==> src/rtl/aurora_hls_pkg.sv <==
// Shared definitions for the Aurora HLS monitor sampler.
// Holds the record magic, the field count, beat-index constants for the
// record layout, the sampler state enum and the header-builder helper.
package aurora_hls_pkg;

    localparam logic [7:0]  REC_MAGIC   = 8'hA5;
    localparam int unsigned FIELD_COUNT = 5;
    localparam int unsigned BEAT_W      = 3;

    // Record layout: header first, then one beat per monitor counter delta.
    localparam logic [BEAT_W-1:0] BEAT_HDR         = 3'd0;
    localparam logic [BEAT_W-1:0] BEAT_CORE_STATUS = 3'd1;
    localparam logic [BEAT_W-1:0] BEAT_RX_OVF      = 3'd2;
    localparam logic [BEAT_W-1:0] BEAT_TX_OVF      = 3'd3;
    localparam logic [BEAT_W-1:0] BEAT_TX          = 3'd4;
    localparam logic [BEAT_W-1:0] BEAT_RX          = 3'd5;
    localparam logic [BEAT_W-1:0] BEAT_LAST        = BEAT_RX;

    typedef enum logic {
        ST_IDLE = 1'b0,
        ST_SEND = 1'b1
    } sampler_state_e;

    // Header beat: magic, field count, 16-bit sequence number.
    function automatic logic [31:0] rec_header(input logic [15:0] seq);
        return {REC_MAGIC, 8'(FIELD_COUNT), seq};
    endfunction

endpackage

==> src/rtl/aurora_hls_interval_timer.sv <==
// Sample-period timer for the monitor sampler.
// Ports: clk_i, rst_i (sync, active-high), enable_i, interval_i (0 = off),
//        tick_c_o (combinational, one cycle per elapsed interval).
module aurora_hls_interval_timer
    import aurora_hls_pkg::*;
#(
    parameter int unsigned INTERVAL_WIDTH = 32
) (
    input  logic                      clk_i,
    input  logic                      rst_i,
    input  logic                      enable_i,
    input  logic [INTERVAL_WIDTH-1:0] interval_i,
    output logic                      tick_c_o
);

    logic [INTERVAL_WIDTH-1:0] timer_q;
    logic                      eligible_c;

    assign eligible_c = enable_i && (interval_i != '0);

    // ">=" rather than "==" so a lowered interval ticks on the next cycle.
    assign tick_c_o = eligible_c && (timer_q >= (interval_i - INTERVAL_WIDTH'(1)));

    // Timer is held at zero whenever sampling is not eligible.
    always_ff @(posedge clk_i) begin
        if (rst_i) begin
            timer_q <= '0;
        end else if (!eligible_c || tick_c_o) begin
            timer_q <= '0;
        end else begin
            timer_q <= timer_q + INTERVAL_WIDTH'(1);
        end
    end

endmodule

==> src/rtl/aurora_hls_monitor_sampler.sv <==
// Periodic snapshot of the five Aurora monitor counters, emitted as a
// 6-beat AXI4-Stream record (header + five per-interval deltas).
// Ports: clk_i, rst_i (sync, active-high), enable_i, interval_i,
//        five monitor counter inputs, m_axis_* stream master,
//        dropped_count_o (records lost to a busy stream), seq_o (tick count).
module aurora_hls_monitor_sampler
    import aurora_hls_pkg::*;
#(
    parameter int unsigned COUNTER_WIDTH  = 32,
    parameter int unsigned INTERVAL_WIDTH = 32
) (
    input  logic                      clk_i,
    input  logic                      rst_i,
    input  logic                      enable_i,
    input  logic [INTERVAL_WIDTH-1:0] interval_i,
    input  logic [COUNTER_WIDTH-1:0]  core_status_not_ok_count_i,
    input  logic [COUNTER_WIDTH-1:0]  fifo_rx_overflow_count_i,
    input  logic [COUNTER_WIDTH-1:0]  fifo_tx_overflow_count_i,
    input  logic [COUNTER_WIDTH-1:0]  tx_count_i,
    input  logic [COUNTER_WIDTH-1:0]  rx_count_i,
    output logic [COUNTER_WIDTH-1:0]  m_axis_tdata_o,
    output logic                      m_axis_tvalid_o,
    output logic                      m_axis_tlast_o,
    input  logic                      m_axis_tready_i,
    output logic [31:0]               dropped_count_o,
    output logic [15:0]               seq_o
);

    logic                     tick_c;
    sampler_state_e           state_q;
    logic [BEAT_W-1:0]        beat_q;
    logic [COUNTER_WIDTH-1:0] cur_c   [FIELD_COUNT];
    logic [COUNTER_WIDTH-1:0] prev_q  [FIELD_COUNT];
    logic [COUNTER_WIDTH-1:0] delta_q [FIELD_COUNT];
    logic [COUNTER_WIDTH-1:0] tdata_q;
    logic                     tvalid_q;
    logic                     tlast_q;
    logic [31:0]              dropped_q;
    logic [15:0]              seq_q;
    logic [15:0]              seq_d;
    logic                     accept_c;
    logic                     last_accept_c;
    logic                     busy_c;

    aurora_hls_interval_timer #(
        .INTERVAL_WIDTH (INTERVAL_WIDTH)
    ) u_timer (
        .clk_i      (clk_i),
        .rst_i      (rst_i),
        .enable_i   (enable_i),
        .interval_i (interval_i),
        .tick_c_o   (tick_c)
    );

    // Counters in record beat order.
    always_comb begin
        cur_c[0] = core_status_not_ok_count_i;
        cur_c[1] = fifo_rx_overflow_count_i;
        cur_c[2] = fifo_tx_overflow_count_i;
        cur_c[3] = tx_count_i;
        cur_c[4] = rx_count_i;
    end

    assign accept_c      = tvalid_q && m_axis_tready_i;
    assign last_accept_c = accept_c && (beat_q == BEAT_LAST);
    // A tick coinciding with the final beat handshake is not a drop.
    assign busy_c        = (state_q == ST_SEND) && !last_accept_c;
    assign seq_d         = seq_q + 16'd1;

    // Sampler FSM, record buffer and statistics.
    always_ff @(posedge clk_i) begin
        if (rst_i) begin
            state_q   <= ST_IDLE;
            beat_q    <= BEAT_HDR;
            tdata_q   <= '0;
            tvalid_q  <= 1'b0;
            tlast_q   <= 1'b0;
            dropped_q <= '0;
            seq_q     <= '0;
            for (int i = 0; i < int'(FIELD_COUNT); i++) begin
                prev_q[i]  <= '0;
                delta_q[i] <= '0;
            end
        end else begin
            if (tick_c) begin
                seq_q <= seq_d;
            end

            // Dropped records leave prev untouched so the next deltas span the gap.
            if (tick_c && busy_c && (dropped_q != '1)) begin
                dropped_q <= dropped_q + 32'd1;
            end

            if (tick_c && !busy_c) begin
                for (int i = 0; i < int'(FIELD_COUNT); i++) begin
                    delta_q[i] <= cur_c[i] - prev_q[i];
                    prev_q[i]  <= cur_c[i];
                end
                tdata_q  <= COUNTER_WIDTH'(rec_header(seq_d));
                tvalid_q <= 1'b1;
                tlast_q  <= 1'b0;
                beat_q   <= BEAT_HDR;
                state_q  <= ST_SEND;
            end else if ((state_q == ST_SEND) && accept_c) begin
                if (beat_q == BEAT_LAST) begin
                    tvalid_q <= 1'b0;
                    tlast_q  <= 1'b0;
                    state_q  <= ST_IDLE;
                end else begin
                    // Beat n+1 carries delta n.
                    tdata_q <= delta_q[beat_q];
                    tlast_q <= (beat_q == (BEAT_LAST - 3'd1));
                    beat_q  <= beat_q + 3'd1;
                end
            end
        end
    end

    assign m_axis_tdata_o  = tdata_q;
    assign m_axis_tvalid_o = tvalid_q;
    assign m_axis_tlast_o  = tlast_q;
    assign dropped_count_o = dropped_q;
    assign seq_o           = seq_q;

endmodule

==> config.mk <==
export PLATFORM = asap7
export DESIGN_NAME = aurora_hls_monitor_sampler
export DESIGN_NICKNAME = d
export VERILOG_FILES = /design/src/rtl/aurora_hls_pkg.sv /design/src/rtl/aurora_hls_interval_timer.sv /design/src/rtl/aurora_hls_monitor_sampler.sv
export SDC_FILE = /design/constraint.sdc
export NUM_CORES = 1
export LEC_CHECK = 0
export BUFFER_PORTS_ARGS = -buffer_cell BUFx2_ASAP7_75t_R
export CAP_MARGIN = 5
export CORE_MARGIN = 1
export CORE_UTILIZATION = 51
export CORNER = BC
export CTS_BUF_LIST = BUFx2_ASAP7_75t_R BUFx4_ASAP7_75t_R BUFx8_ASAP7_75t_R
export CTS_CLUSTER_SIZE = 10
export DETAILED_ROUTE_END_ITERATION = 8
export GPL_TIMING_DRIVEN = 1
export PLACE_DENSITY = 0.76
export SYNTH_ARGS = -nofsm -noshare
export SYNTH_HDL_FRONTEND = slang
export SYNTH_HIERARCHICAL = 1
export SYNTH_MINIMUM_KEEP_SIZE = 0
export SYNTH_SLANG_ARGS = --single-unit
==> constraint.sdc <==
# times in ps, capacitances in fF
create_clock -name clk_i -period 2130 [get_ports clk_i]
set_input_delay 639 -clock clk_i [delete_from_list [all_inputs] [get_ports clk_i]]
set_output_delay 639 -clock clk_i [all_outputs]
set_load 1 [all_outputs]
# Yosys cells after proc, flatten, opt, wreduce, memory -nomap -nowiden
# Memories as Yosys holds them, arrays and structs flattened. A register that Yosys moved wholly into a read port is not among the register bits.
# Index checks and enable logic that the tools add are counted.
[word_totals]
romBits = 0
ramBits = 320
memories = 2
reg_bits = 117
latch_bits = 0
out_inout_bits = 82
[op_classes]
n_eq_ne = 4
div = 0
bitwise = 11
mux = 24
add_sub_neg = 10
reduce_logical = 21
shifts = 0
order_cmp = 1
n_mul = 0
[mem_list]
columns = ["name", "depth", "width", "read_ports", "rd_ports_with_merged_regs", "wr", "line_no", "rtl"]
rows = [
  ["delta_q", 5, 32, 1, 1, 5, "aurora_hls_monitor_sampler.sv:34", "logic [COUNTER_WIDTH-1:0] delta_q [FIELD_COUNT];"],
  ["prev_q", 5, 32, 5, 0, 5, "aurora_hls_monitor_sampler.sv:33", "logic [COUNTER_WIDTH-1:0] prev_q [FIELD_COUNT];"],
]
[ops]
columns = ["cell", "n"]
rows = [
  ["$mux 32", 13],
  ["$sub 32x32->32", 5],
  ["$add 32x1->32 const B", 2],
  ["$ge 32x32->1", 1],
  ["$ne 32x32->1 const B", 1],
  ["$reduce_bool 32->1", 1],
  ["$sub 32x1->32 const B", 1],
  ["$add 16x1->16 const B", 1],
  ["$or 1x1->1", 10],
  ["$logic_and 1x1->1", 9],
  ["$mux 1", 9],
  ["$eq 3x3->1 const B", 2],
  ["$mux 3", 2],
  ["$reduce_and 2->1", 3],
  ["$reduce_bool 2->1", 2],
  ["$reduce_or 2->1", 2],
  ["$add 3x1->3 const B", 1],
  ["$logic_not 1->1", 3],
  ["$ne 2x1->1 const B", 1],
  ["$logic_or 1x1->1", 1],
  ["$not 1->1", 1],
]

# Depth between registers and ports, before layout
# Gate-level depths: netlist of run 1.
[logic_depth]
depth_word = 10
depth_mapped = 23
ltp_nobuf = 16

# By module
# Netlist of run 1, hierarchy kept.
[by_module_without_submodules]
columns = ["mod", "area_per_inst_um2", "cells_per_inst", "instances"]
rows = [
  ["aurora_hls_monitor_sampler", 418.636, 3224, 1],
  ["aurora_hls_interval_timer", 45.475, 376, 1],
]

# Worst setup path before layout of run 1
# Ideal clock, no wire load.
[synth_path]
kind = "input port to flip-flop"
startpoint = "in interval_i[8]"
endpoint = "reg dropped_q[29] (netlist: dropped_count_o[29])"
arrival_time_ps = 1168.3
path_buffers = 6
t_required_ps = 2116.7
path_slack_ps = 948.4
setup_time_ps = 13.3
path_stages = 22
cell_sequence = "BUFx2 > OR4x1 > OR2x2 > BUFx2 > OR3x1 > BUFx3 > OA21x2 > OA21x2 > OR4x1 > OR4x1 > OA221x2 > OA211x2 > BUFx2 > BUFx2 > NOR2x1 > BUFx2 > INVx2 > OR3x2 > OR5x2 > OR4x1 > OR5x1 > AOI211x1"
[synth_via]
elab_chain_cells = 5
[synth_rtl]
columns = ["element", "line_no", "rtl"]
rows = [
  ["from (decl)", "aurora_hls_monitor_sampler.sv:15", "input logic [INTERVAL_WIDTH-1:0] interval_i,"],
  ["$sub 32x1->32 / $reduce_bool 32->1 (equally long branches)", "aurora_hls_interval_timer.sv:22, aurora_hls_interval_timer.sv:19", ""],
  ["$ge 32x32->1 / $logic_and 1x1->1 (equally long branches)", "aurora_hls_interval_timer.sv:22, aurora_hls_interval_timer.sv:19", ""],
  ["$logic_and 1x1->1 (*)", "aurora_hls_interval_timer.sv:22", "assign tick_c_o = eligible_c && (timer_q >= (interval_i - INTERVAL_WIDTH'(1)));"],
  ["named net tick_c", "aurora_hls_monitor_sampler.sv:29", "logic tick_c;"],
  ["$logic_and 1x1->1 (*) (2 in series)", "aurora_hls_monitor_sampler.sv:90", "if (tick_c && busy_c && (dropped_q != '1)) begin"],
  ["to (signal assigned)", "aurora_hls_monitor_sampler.sv:91", "dropped_q <= dropped_q + 32'd1;"],
  ["to (decl)", "aurora_hls_monitor_sampler.sv:38", "logic [31:0] dropped_q;"],
]
# The timed path passes the listed nets; every way through them passes the cells marked *.
# A chain may end at the register's enable or synchronous reset.

==> reports/metrics.cfg, run 1 <==
[synth]
syn-num-nets = 3801
yosysSeqAreaShare_pct = 27.6
ys_seq_elements = 440
yosysWarnings = 37
netlist.area_leader.share_pct = 27.6
async_reset_ff_share_pct = 0
syn_area_um2 = 464
ys_types = 49
yosysTopAreaCell = DFFHQNx1
synthCells = 3600
postSynthAreaPerCell_um2 = 0.129
synth_commonest_cells = 440 x DFFHQNx1, 380 x OA211x2, 323 x NAND2x1
synth_top_cells_by_area = DFFHQNx1 28%, OA211x2 9.6%, XOR2x2 7.0%
yosys_most_used_dff = DFFHQNx1
synth.most_common_cell = DFFHQNx1

[die]
die_w_um = 32.2
rows = 111
die_area_um2 = 1030
ios = 278
core_area_um2 = 903
start_util_pct = 51.4
die_y_um = 32.2

[setup_path]
required_ps = 2189
end_kind = flop
r2r_start = u_timer/timer_q[0]$_SDFF_PP0_
timing.critical_path.arrival_ps = 1448
ff2ff_path_depth = 16
path_max_fanout = 136
reg2reg_to = prev_q[0][82]$_SDFFCE_PN0P_
ff2ff_setup_slack_ps = 1384
path_class = primary input to flop
start_kind = primary input

[detailed_routing]
wl_m3_mm = 5.03
antenna_left = 0
routed_wl_mm = 10.9
first_pass_iters = 5
detailedRoute.firstIterationViolations = 1199
drc = 0
route.m4.wl_mm = 1.29
m2_length_mm = 4.14
vias_per_cell = 8.79
vias = 35757
avgRoutedWirePerCell_um = 2.67

[sta]
max_freq_mhz = 720
rsz0062_at_grt = no
fin_crit_ps = 1389
hold_viol_final = 0
min_period_over_period_pct = 65.2
finalMaxSlewViolations = 0
tightest_slew_ps = 277
finClkSkew_ps = 5.51
slew_headroom_pct = 13.3
setup_tns_ps = 0
setup_viol = 0

[power]
power.switching_w = 0.000171
power.density_nw_per_um2 = 1370
comb_power_share_pct = 15.9
p_clk_share_pct = 37.9
switching_share_pct = 25.3
power_w = 0.000677
internal_power_w = 0.000506
seq_power_share_pct = 46.1
ir_drop_uv = 663
p_leak_nw = 333

[clock_network]
cts_setup_buffers = 0
clk_latency_ps = 72
clk_pin_slew_ps = 12
ctsResizeCount = 0
cts_buffers = 54
cts-hold-fix-buffers = 0
clk_path_buf_depth = 3
cts_tree = done
root_buffer = BUFx8
cts.sinks = 440
cts.htree.levels = 2

[global_route]
grt_pass1_vias = 30499
grt_pass1_wl_mm = 16.3
grtUsageTotal_pct = 12.0
grt_max_degree = 160
overflow = 0

[min_path]
min_to = delta_q[0][23]$_SDFFCE_PN0P_
min_path_cells = 1
hp-start = delta_q[0][23]$_SDFFCE_PN0P_
hp-class = flop to flop

[layout]
fin_nets = 3960
drive_above_1_share_pct = 44.5
n_antenna_cell = 0
final_cells = 4069
area_growth_pct = 6.14

[placed_design]
dp_cells = 3981
gp_congestion = 0.602
dpl.hpwl_mm = 8.18
numPortBuffers = 277

[status]
status = finished clean

[run]
drv_cap = 0

-- metal layers --
layer,GRT usage (%),vias to the layer above,part of all wire (%)
M7,0,-,0.028
M6,0,2,0.018
M5,2.94,5,3.6
M4,3.01,278,12
M3,22.9,2313,46
M2,30.1,19641,38
M1,-,13518,-
-- cells in the final DEF, fill, tap and decap left out, types with 140 or more instances in the layout --
cell type	n
DFFHQNx1	440
XOR2x2	203
BUFx2	297
XNOR2x2	140
OA211x2	380
NAND2x1	321
AND2x2	267
AO21x1	217
INVx1	183
-- flip-flops by register name, indices dropped and copies added (netlist names), named ones only --
signal and count:
m_axis_tlast_o 1, u_timer/timer_q 32, m_axis_tvalid_o 1, beat_q 3, m_axis_tdata_o 32, dropped_count_o 32, seq_o 16, delta_q 160
prev_q 160
-- power by group through the flow --
stage	Clock [W]	Combinational, W	Sequential, W
2_1_floorplan	0	0.0000834	0.000322
3_3_place_gp	0	0.000107	0.000322
3_5_place_dp	0	0.000107	0.000322
4_1_cts	0.000258	0.000108	0.000312
5_1_grt	0.000269	0.000112	0.000312
6_report	0.000257	0.000108	0.000312
-- stage by stage --
step / util, % / hold slack, ps / instance area [um^2] / setup slack (ps)
after floorplan: - / 33.1 / 464 / 948
after global placement: 53.2 / 34.2 / 480 / 785
after detailed placement: 53.2 / 34.2 / 480 / 778
after CTS: 54.5 / 34.7 / 493 / 854
after global routing: 54.5 / 35.5 / 493 / 740
final: 54.5 / 34.7 / 493 / 741
-- critical path: stages --
cell and delay [ps]:
BUFx2 16, OR4x1 51, OR3x1 42, OR3x1 53, OR3x1 35, XNOR2x2 21
OR4x1 29, OR4x1 26, OA221x2 24, OA211x2 51, NOR2x1 45, OAI21x1 25
BUFx6f 29, BUFx6f 77, BUFx3 73, NAND2x1 24, OA211x2 23
-- final cells by class --
type                       instances  area [um^2]
clock inverter                     8        0.554
inverter                         187         8.27
timing repair buffer             288         21.4
clock buffer                      80         12.0
fill                            4785          410
sequential                       440          128
multi-input combinational       2788          314
tap                              278         8.11
-- cells by family (layout without fill, tap and decap cells) --
| family | after synthesis | after routing | synth area share, % |
|---|---|---|---|
| simple gates | 1217 | 1217 | 24.0 |
| compound gates | 1180 | 1180 | 30.3 |
| flops | 440 | 440 | 27.6 |
| buf+inv | 372 | 563 | 4.72 |
| xor+xnor | 344 | 344 | 11.9 |
| fa+ha+maj | 47 | 47 | 1.41 |
-- worst max path at each step --
stage / slack, ps / end / start
after floorplan: 948 / dropped_count_o[29]$_SDFFE_PP0P_ / interval_i[8]
after global placement: 785 / delta_q[4][27]$_SDFFCE_PN0P_ / interval_i[2]
after detailed placement: 778 / delta_q[1][27]$_SDFFCE_PN0P_ / interval_i[2]
after CTS: 854 / delta_q[4][27]$_SDFFCE_PN0P_ / interval_i[2]
after global routing: 740 / prev_q[0][81]$_SDFFCE_PN0P_ / interval_i[2]
final: 741 / prev_q[0][82]$_SDFFCE_PN0P_ / interval_i[2]
Note: power is estimated with default switching activity, not from simulation.
==> inputs of run 2 (changes only) <==
- PLACE_DENSITY: 0.76 -> 0.79
- clock period: 2130 -> 1240 ps (I/O delays scaled with it)
==> reports/metrics.cfg, run 2 (synthesis results as in run 1) <==
[clock_network]
clk_latency_ps = 70  ; was 72 ps
cts_setup_buffers = 0  ; unchanged
cts.htree.levels = 2  ; unchanged
ctsResizeCount = 0  ; unchanged
clk_pin_slew_ps = 12  ; about the same
cts.sinks = 440  ; unchanged
root_buffer = BUFx8  ; unchanged
clk_path_buf_depth = 3  ; unchanged
cts-hold-fix-buffers = 0  ; unchanged
cts_buffers = 54  ; unchanged
cts_tree = done  ; unchanged

[detailed_routing]
avgRoutedWirePerCell_um = 2.66  ; was 2.67 um
drc = 0  ; unchanged
routed_wl_mm = 10.8  ; was 10.9 mm
detailedRoute.firstIterationViolations = 956  ; was 1199
vias_per_cell = 8.74  ; was 8.79
antenna_left = 0  ; unchanged
vias = 35575  ; was 35.8k
first_pass_iters = 7  ; was 5

[die]
start_util_pct = 51.4  ; unchanged
rows = 111  ; unchanged
die_area_um2 = 1030  ; unchanged
die_y_um = 32.2  ; unchanged
core_area_um2 = 903  ; unchanged
die_w_um = 32.2  ; unchanged
ios = 278  ; unchanged

[layout]
drive_above_1_share_pct = 44.5  ; about the same
n_antenna_cell = 0  ; unchanged
reg.largest.list = delta_q (160), prev_q (160)  ; unchanged
area_growth_pct = 6.54  ; was 6.14%
multi_input_area_um2 = 314  ; unchanged
seqCellArea_um2 = 128  ; unchanged
layout_common_cells = 440 x DFFHQNx1, 380 x OA211x2, 321 x NAND2x1  ; unchanged
final_common_cell = DFFHQNx1  ; unchanged
fin_nets = 3965  ; was 3960
num-fill-cells = 4709  ; was 4785

[placed_design]
numPortBuffers = 277  ; unchanged
dpl.hpwl_mm = 8.19  ; was 8.18 mm
pre_cts_slack_ps = 178  ; was 778 ps
gp_congestion = 0.599  ; was 0.602

[min_path]
min_path_cells = 1  ; unchanged
min_to = delta_q[2][23]$_SDFFCE_PN0P_  ; was delta_q[0][23]$_SDFFCE_PN0P_
hp-start = delta_q[2][23]$_SDFFCE_PN0P_  ; was delta_q[0][23]$_SDFFCE_PN0P_
hp-class = flop to flop  ; unchanged

[setup_path]
end_kind = flop  ; unchanged
r2r_start = u_timer/timer_q[0]$_SDFF_PP0_  ; unchanged
reg2reg_to = delta_q[4][0]$_SDFFCE_PN0P_  ; was prev_q[0][82]$_SDFFCE_PN0P_
critPathMaxStageDelay_ps = 80  ; was 77 ps
slowest_stage = BUFx3  ; was BUFx6f
timing.critical_path.arrival_ps = 1123  ; was 1448 ps
start_kind = primary input  ; unchanged
required_ps = 1304  ; was 2189 ps
path_max_fanout = 117  ; was 136
path_buf_inv = 3  ; was 4
timing.critical_path.mode_cell = OR3x1
path_class = primary input to flop  ; unchanged
ff2ff_setup_slack_ps = 558  ; was 1384 ps
ff2ff_path_depth = 15  ; was 16
path_delay_family = simple AND/OR/NAND/NOR gates  ; unchanged
crit_chain = BUFx2 > OR4x1 > OR3x1 > OR3x1 > OR3x1 > XNOR2x2 > OR4x1 > OR4x1 > OA221x2 > OA211x2 > NOR2x1 > OAI21x1 > BUFx6f > BUFx3 > OR3x1 > OA211x2  ; was BUFx2 > OR4x1 > OR3x1 > OR3x1 > OR3x1 > XNOR2x2 > OR4x1 > OR4x1 > OA221x2 > OA211x2 > NOR2x1 > OAI21x1 > BUFx6f > BUFx6f > BUFx3 > NAND2x1 > OA211x2

[sta]
max_freq_mhz = 945
setup_tns_ps = 0  ; unchanged
min_period_over_period_pct = 85.4
rsz0062_at_grt = no  ; unchanged
finClkSkew_ps = 4.79  ; was 5.51 ps
finalMaxSlewViolations = 31  ; was 0
hold_viol_final = 0  ; unchanged
tightest_slew_ps = 327  ; was 277 ps
fin_hold_ws_ps = 35.5  ; was 34.7 ps
fin_crit_ps = 1058
setup_viol = 0  ; unchanged
setup_slack_ps = 182  ; was 741 ps
slew_headroom_pct = -2.28  ; was 13.3%

[run]
drv_cap = 0  ; unchanged

[global_route]
grt_pass1_wl_mm = 16.3  ; about the same
grtUsageTotal_pct = 12.0  ; about the same
grt_pass1_vias = 30537  ; about the same
overflow = 0  ; unchanged
grt_max_degree = 202  ; was 160

[power]
ir_drop_uv = 1110  ; was 663 uV
power.density_nw_per_um2 = 2410  ; was 1370 nW/um^2
p_leak_nw = 336  ; was 333 nW

[status]
violations = max-slew violations
status = complete, but fails checks  ; was finished clean

==> run 2: changes by cell type in the layout (fill, tap and decap cells not counted) <==
cell,delta
BUFx8,+12
BUFx2,-8
BUFx3,+3
INVx2,-3
INVx3,-2
BUFx16f,+1
BUFx6f,+1
INVx4,-1
==> run 2: worst max-delay path by stage <==
stage	cells past startpoint	end	slack, ps	from
global route	16	delta_q[4][0]$_SDFFCE_PN0P_	187	interval_i[2]
global placement	16	delta_q[4][0]$_SDFFCE_PN0P_	172	interval_i[2]
floorplan	22	dropped_count_o[29]$_SDFFE_PP0P_	325	interval_i[8]
detailed placement	16	delta_q[4][0]$_SDFFCE_PN0P_	178	interval_i[2]
finish	16	delta_q[4][0]$_SDFFCE_PN0P_	182	interval_i[2]
CTS	16	delta_q[4][0]$_SDFFCE_PN0P_	257	interval_i[2]
==> run 2: final cells by class <==
type	instances	area share, %
Timing Repair Buffer	293	4.47
Clock buffer	84	2.72
Clock inverter	2	0.0295
Multi-Input combinational cell	2788	63.5
Sequential cell	440	25.9
Inverter	187	1.67
Tap cell	278	1.64
==> run 2: metrics by stage <==
step	std cells	total power, W	area, um^2	util (%)
final	4072	0.00119	494	54.8
after global routing	4072	0.00122	494	54.8
after detailed placement	3985	0.000737	481	53.2
after CTS	4071	0.00119	494	54.7
after floorplan	3600	0.000696	464	-
after global placement	3985	0.000736	481	53.2
==> run 2: per-layer routing <==
| metal | wire length (um) | share of wire (%) | vias to the layer above | GRT usage (%) |
|---|---|---|---|---|
| M1 | - | - | 13526 | - |
| M2 | 4020 | 37 | 19487 | 29.0 |
| M3 | 5000 | 46 | 2279 | 22.8 |
| M4 | 1370 | 13 | 279 | 3.73 |
| M5 | 435 | 4.0 | 4 | 3.19 |
| M6 | 0 | 0 | 0 | 0 |
| M7 | 0 | 0 | - | 0 |
==> run 2: power by group <==
group,switching [W],internal [W],total (W)
Sequential,0.000000276,0.000536,0.000537
Combinational,0.0000930,0.0000919,0.000185
Clock,0.000198,0.000273,0.000472
==> inputs of run 3 (changes only) <==
- CORE_UTILIZATION: 51 -> 30
- PLACE_DENSITY: 0.79 -> 0.54
==> reports/metrics.cfg, run 3 (synthesis results as in run 1) <==
[status]
status = complete, but fails checks  ; unchanged
violations = max-slew violations  ; unchanged

[sta]
setup_viol = 0  ; unchanged
setup_tns_ps = 0  ; unchanged
hold_viol_final = 0  ; unchanged
rsz0062_at_grt = no  ; unchanged
finalMaxSlewViolations = 72  ; was 31
tightest_slew_ps = 360  ; was 327 ps
slew_headroom_pct = -12.6  ; was -2.28%
max_freq_mhz = 1010  ; was 945 MHz
finClkSkew_ps = 5.14  ; was 4.79 ps
fin_crit_ps = 989  ; was 1058 ps
min_period_over_period_pct = 79.8  ; was 85.4%

[placed_design]
numPortBuffers = 277  ; unchanged
dpl.hpwl_mm = 9.85  ; was 8.19 mm
gp_congestion = 0.586  ; was 0.599

[setup_path]
slowest_stage = NAND2x2  ; was BUFx3
start_kind = primary input  ; unchanged
timing.critical_path.arrival_ps = 1046  ; was 1123 ps
path_max_fanout = 35  ; was 117
critPathMaxStageDelay_ps = 81  ; was 80 ps
ff2ff_path_depth = 14  ; was 15
required_ps = 1296  ; was 1304 ps
crit_chain = BUFx2 > OR4x1 > OR3x1 > OR3x1 > OR3x1 > XNOR2x2 > OR4x1 > OR4x1 > OA221x2 > OA211x2 > NOR2x1 > OA21x2 > NAND2x2 > BUFx3 > OAI22x1  ; was BUFx2 > OR4x1 > OR3x1 > OR3x1 > OR3x1 > XNOR2x2 > OR4x1 > OR4x1 > OA221x2 > OA211x2 > NOR2x1 > OAI21x1 > BUFx6f > BUFx3 > OR3x1 > OA211x2
end_kind = flop  ; unchanged
r2r_start = u_timer/timer_q[0]$_SDFF_PP0_  ; unchanged
reg2reg_to = delta_q[0][10]$_SDFFCE_PN0P_  ; was delta_q[4][0]$_SDFFCE_PN0P_
path_class = primary input to flop  ; unchanged
ff2ff_setup_slack_ps = 626  ; was 558 ps

[min_path]
min_to = delta_q[2][8]$_SDFFCE_PN0P_  ; was delta_q[2][23]$_SDFFCE_PN0P_
hp-class = flop to flop  ; unchanged
hp-start = delta_q[2][8]$_SDFFCE_PN0P_  ; was delta_q[2][23]$_SDFFCE_PN0P_
min_path_cells = 1  ; unchanged

[layout]
reg.largest.list = delta_q (160), prev_q (160)  ; unchanged
fin_nets = 3969  ; was 3965
final_util_pct = 32.3  ; was 54.8%
num-fill-cells = 7287  ; was 4709
seqCellArea_um2 = 128  ; unchanged
area_growth_pct = 7.00  ; was 6.54%
layout_common_cells = 440 x DFFHQNx1, 380 x OA211x2, 321 x NAND2x1  ; unchanged
final_common_cell = DFFHQNx1  ; unchanged
multi_input_area_um2 = 314  ; unchanged
drive_above_1_share_pct = 44.7  ; was 44.5%
n_antenna_cell = 0  ; unchanged

[die]
start_util_pct = 30.2  ; was 51.4%
core_area_um2 = 1540  ; was 903 um^2
ios = 278  ; unchanged
die_area_um2 = 1710  ; was 1030 um^2
die_y_um = 41.3  ; was 32.2 um
rows = 145  ; was 111
die_w_um = 41.3  ; was 32.2 um

[power]
power.density_nw_per_um2 = 2400  ; was 2410 nW/um^2
power_w = 0.00119  ; about the same
ir_drop_uv = 740  ; was 1110 uV
p_leak_nw = 335  ; was 336 nW

[global_route]
grt_max_degree = 158  ; was 202
overflow = 0  ; unchanged
grt_pass1_wl_mm = 18.6  ; was 16.3 mm
grt_pass1_vias = 31353  ; was 30.5k
grtUsageTotal_pct = 8.66  ; was 12.0%

[run]
drv_cap = 0  ; unchanged

[detailed_routing]
drc = 0  ; unchanged
routed_wl_mm = 12.8  ; was 10.8 mm
vias = 35659  ; was 35.6k
first_pass_iters = 4  ; was 7
avgRoutedWirePerCell_um = 3.08  ; was 2.66 um
detailedRoute.firstIterationViolations = 1003  ; was 956
vias_per_cell = 8.56  ; was 8.74
antenna_left = 0  ; unchanged

[clock_network]
cts_buffers = 56  ; was 54
cts.htree.levels = 2  ; unchanged
clk_pin_slew_ps = 12  ; about the same
ctsResizeCount = 0  ; unchanged
cts_tree = done  ; unchanged
clk_latency_ps = 73  ; was 70 ps
cts_setup_buffers = 0  ; unchanged
cts-hold-fix-buffers = 0  ; unchanged
root_buffer = BUFx8  ; unchanged
clk_path_buf_depth = 3  ; unchanged
cts.sinks = 440  ; unchanged

[run 3: cell count changes in the layout (fill, tap and decap cells not counted), sizes merged]
cell / before / now
INV: 189 / 198
BUF: 377 / 376
[run 3: where the power goes]
group          internal (W)  switching [W]  leakage (nW)  total (W)
registers          0.000536    0.000000293          72.6   0.000536
clock network      0.000257       0.000208          11.1   0.000465
logic             0.0000920      0.0000958           251   0.000188
[run 3: cell type report]
| cell class | instances | share of cell area (%) |
|---|---|---|
| Tap cell | 363 | 2.13 |
| Clock buffer | 81 | 2.55 |
| Multi-Input combinational cell | 2788 | 63.2 |
| Timing Repair Buffer | 295 | 4.44 |
| Sequential cell | 440 | 25.8 |
| Clock inverter | 11 | 0.141 |
| Inverter | 187 | 1.66 |
[run 3: per-stage QoR]
step,instance area [um^2],cells,setup WS (ps),hold slack (ps)
floorplan,464,3600,325,33.1
CTS,497,4165,270,35.2
global placement,483,4073,193,34.2
finish,497,4165,251,35.3
global route,497,4165,244,35.5
detailed placement,483,4073,188,34.6
[run 3: critical path, delay by kind of cell]
kind	cells	cell delay [ps]
simple gates	8	368
xor+xnor	1	21
compound gates	4	161
buf+inv	2	74
[run 3: how the worst max path moves through the flow]
stage / startpoint / end / slack (ps)
after floorplan: interval_i[8] / dropped_count_o[29]$_SDFFE_PP0P_ / 325
after global placement: interval_i[2] / delta_q[1][27]$_SDFFCE_PN0P_ / 193
after detailed placement: interval_i[2] / delta_q[1][27]$_SDFFCE_PN0P_ / 188
after CTS: interval_i[2] / delta_q[0][19]$_SDFFCE_PN0P_ / 270
after global routing: interval_i[2] / delta_q[0][10]$_SDFFCE_PN0P_ / 244
final: interval_i[2] / delta_q[0][10]$_SDFFCE_PN0P_ / 251
[run 3: layer usage]
layer / part of all wire, % / routed length, um / global-route usage, % / vias to the layer above
M3: 47 / 6010 / 17.0 / 1555
M2: 42 / 5360 / 20.5 / 20308
M6: 0 / 0 / 0 / 0
M4: 7.2 / 925 / 2.28 / 258
M1: - / - / - / 13538
M5: 4.2 / 542 / 2.44 / 0
M7: 0 / 0 / 0 / -
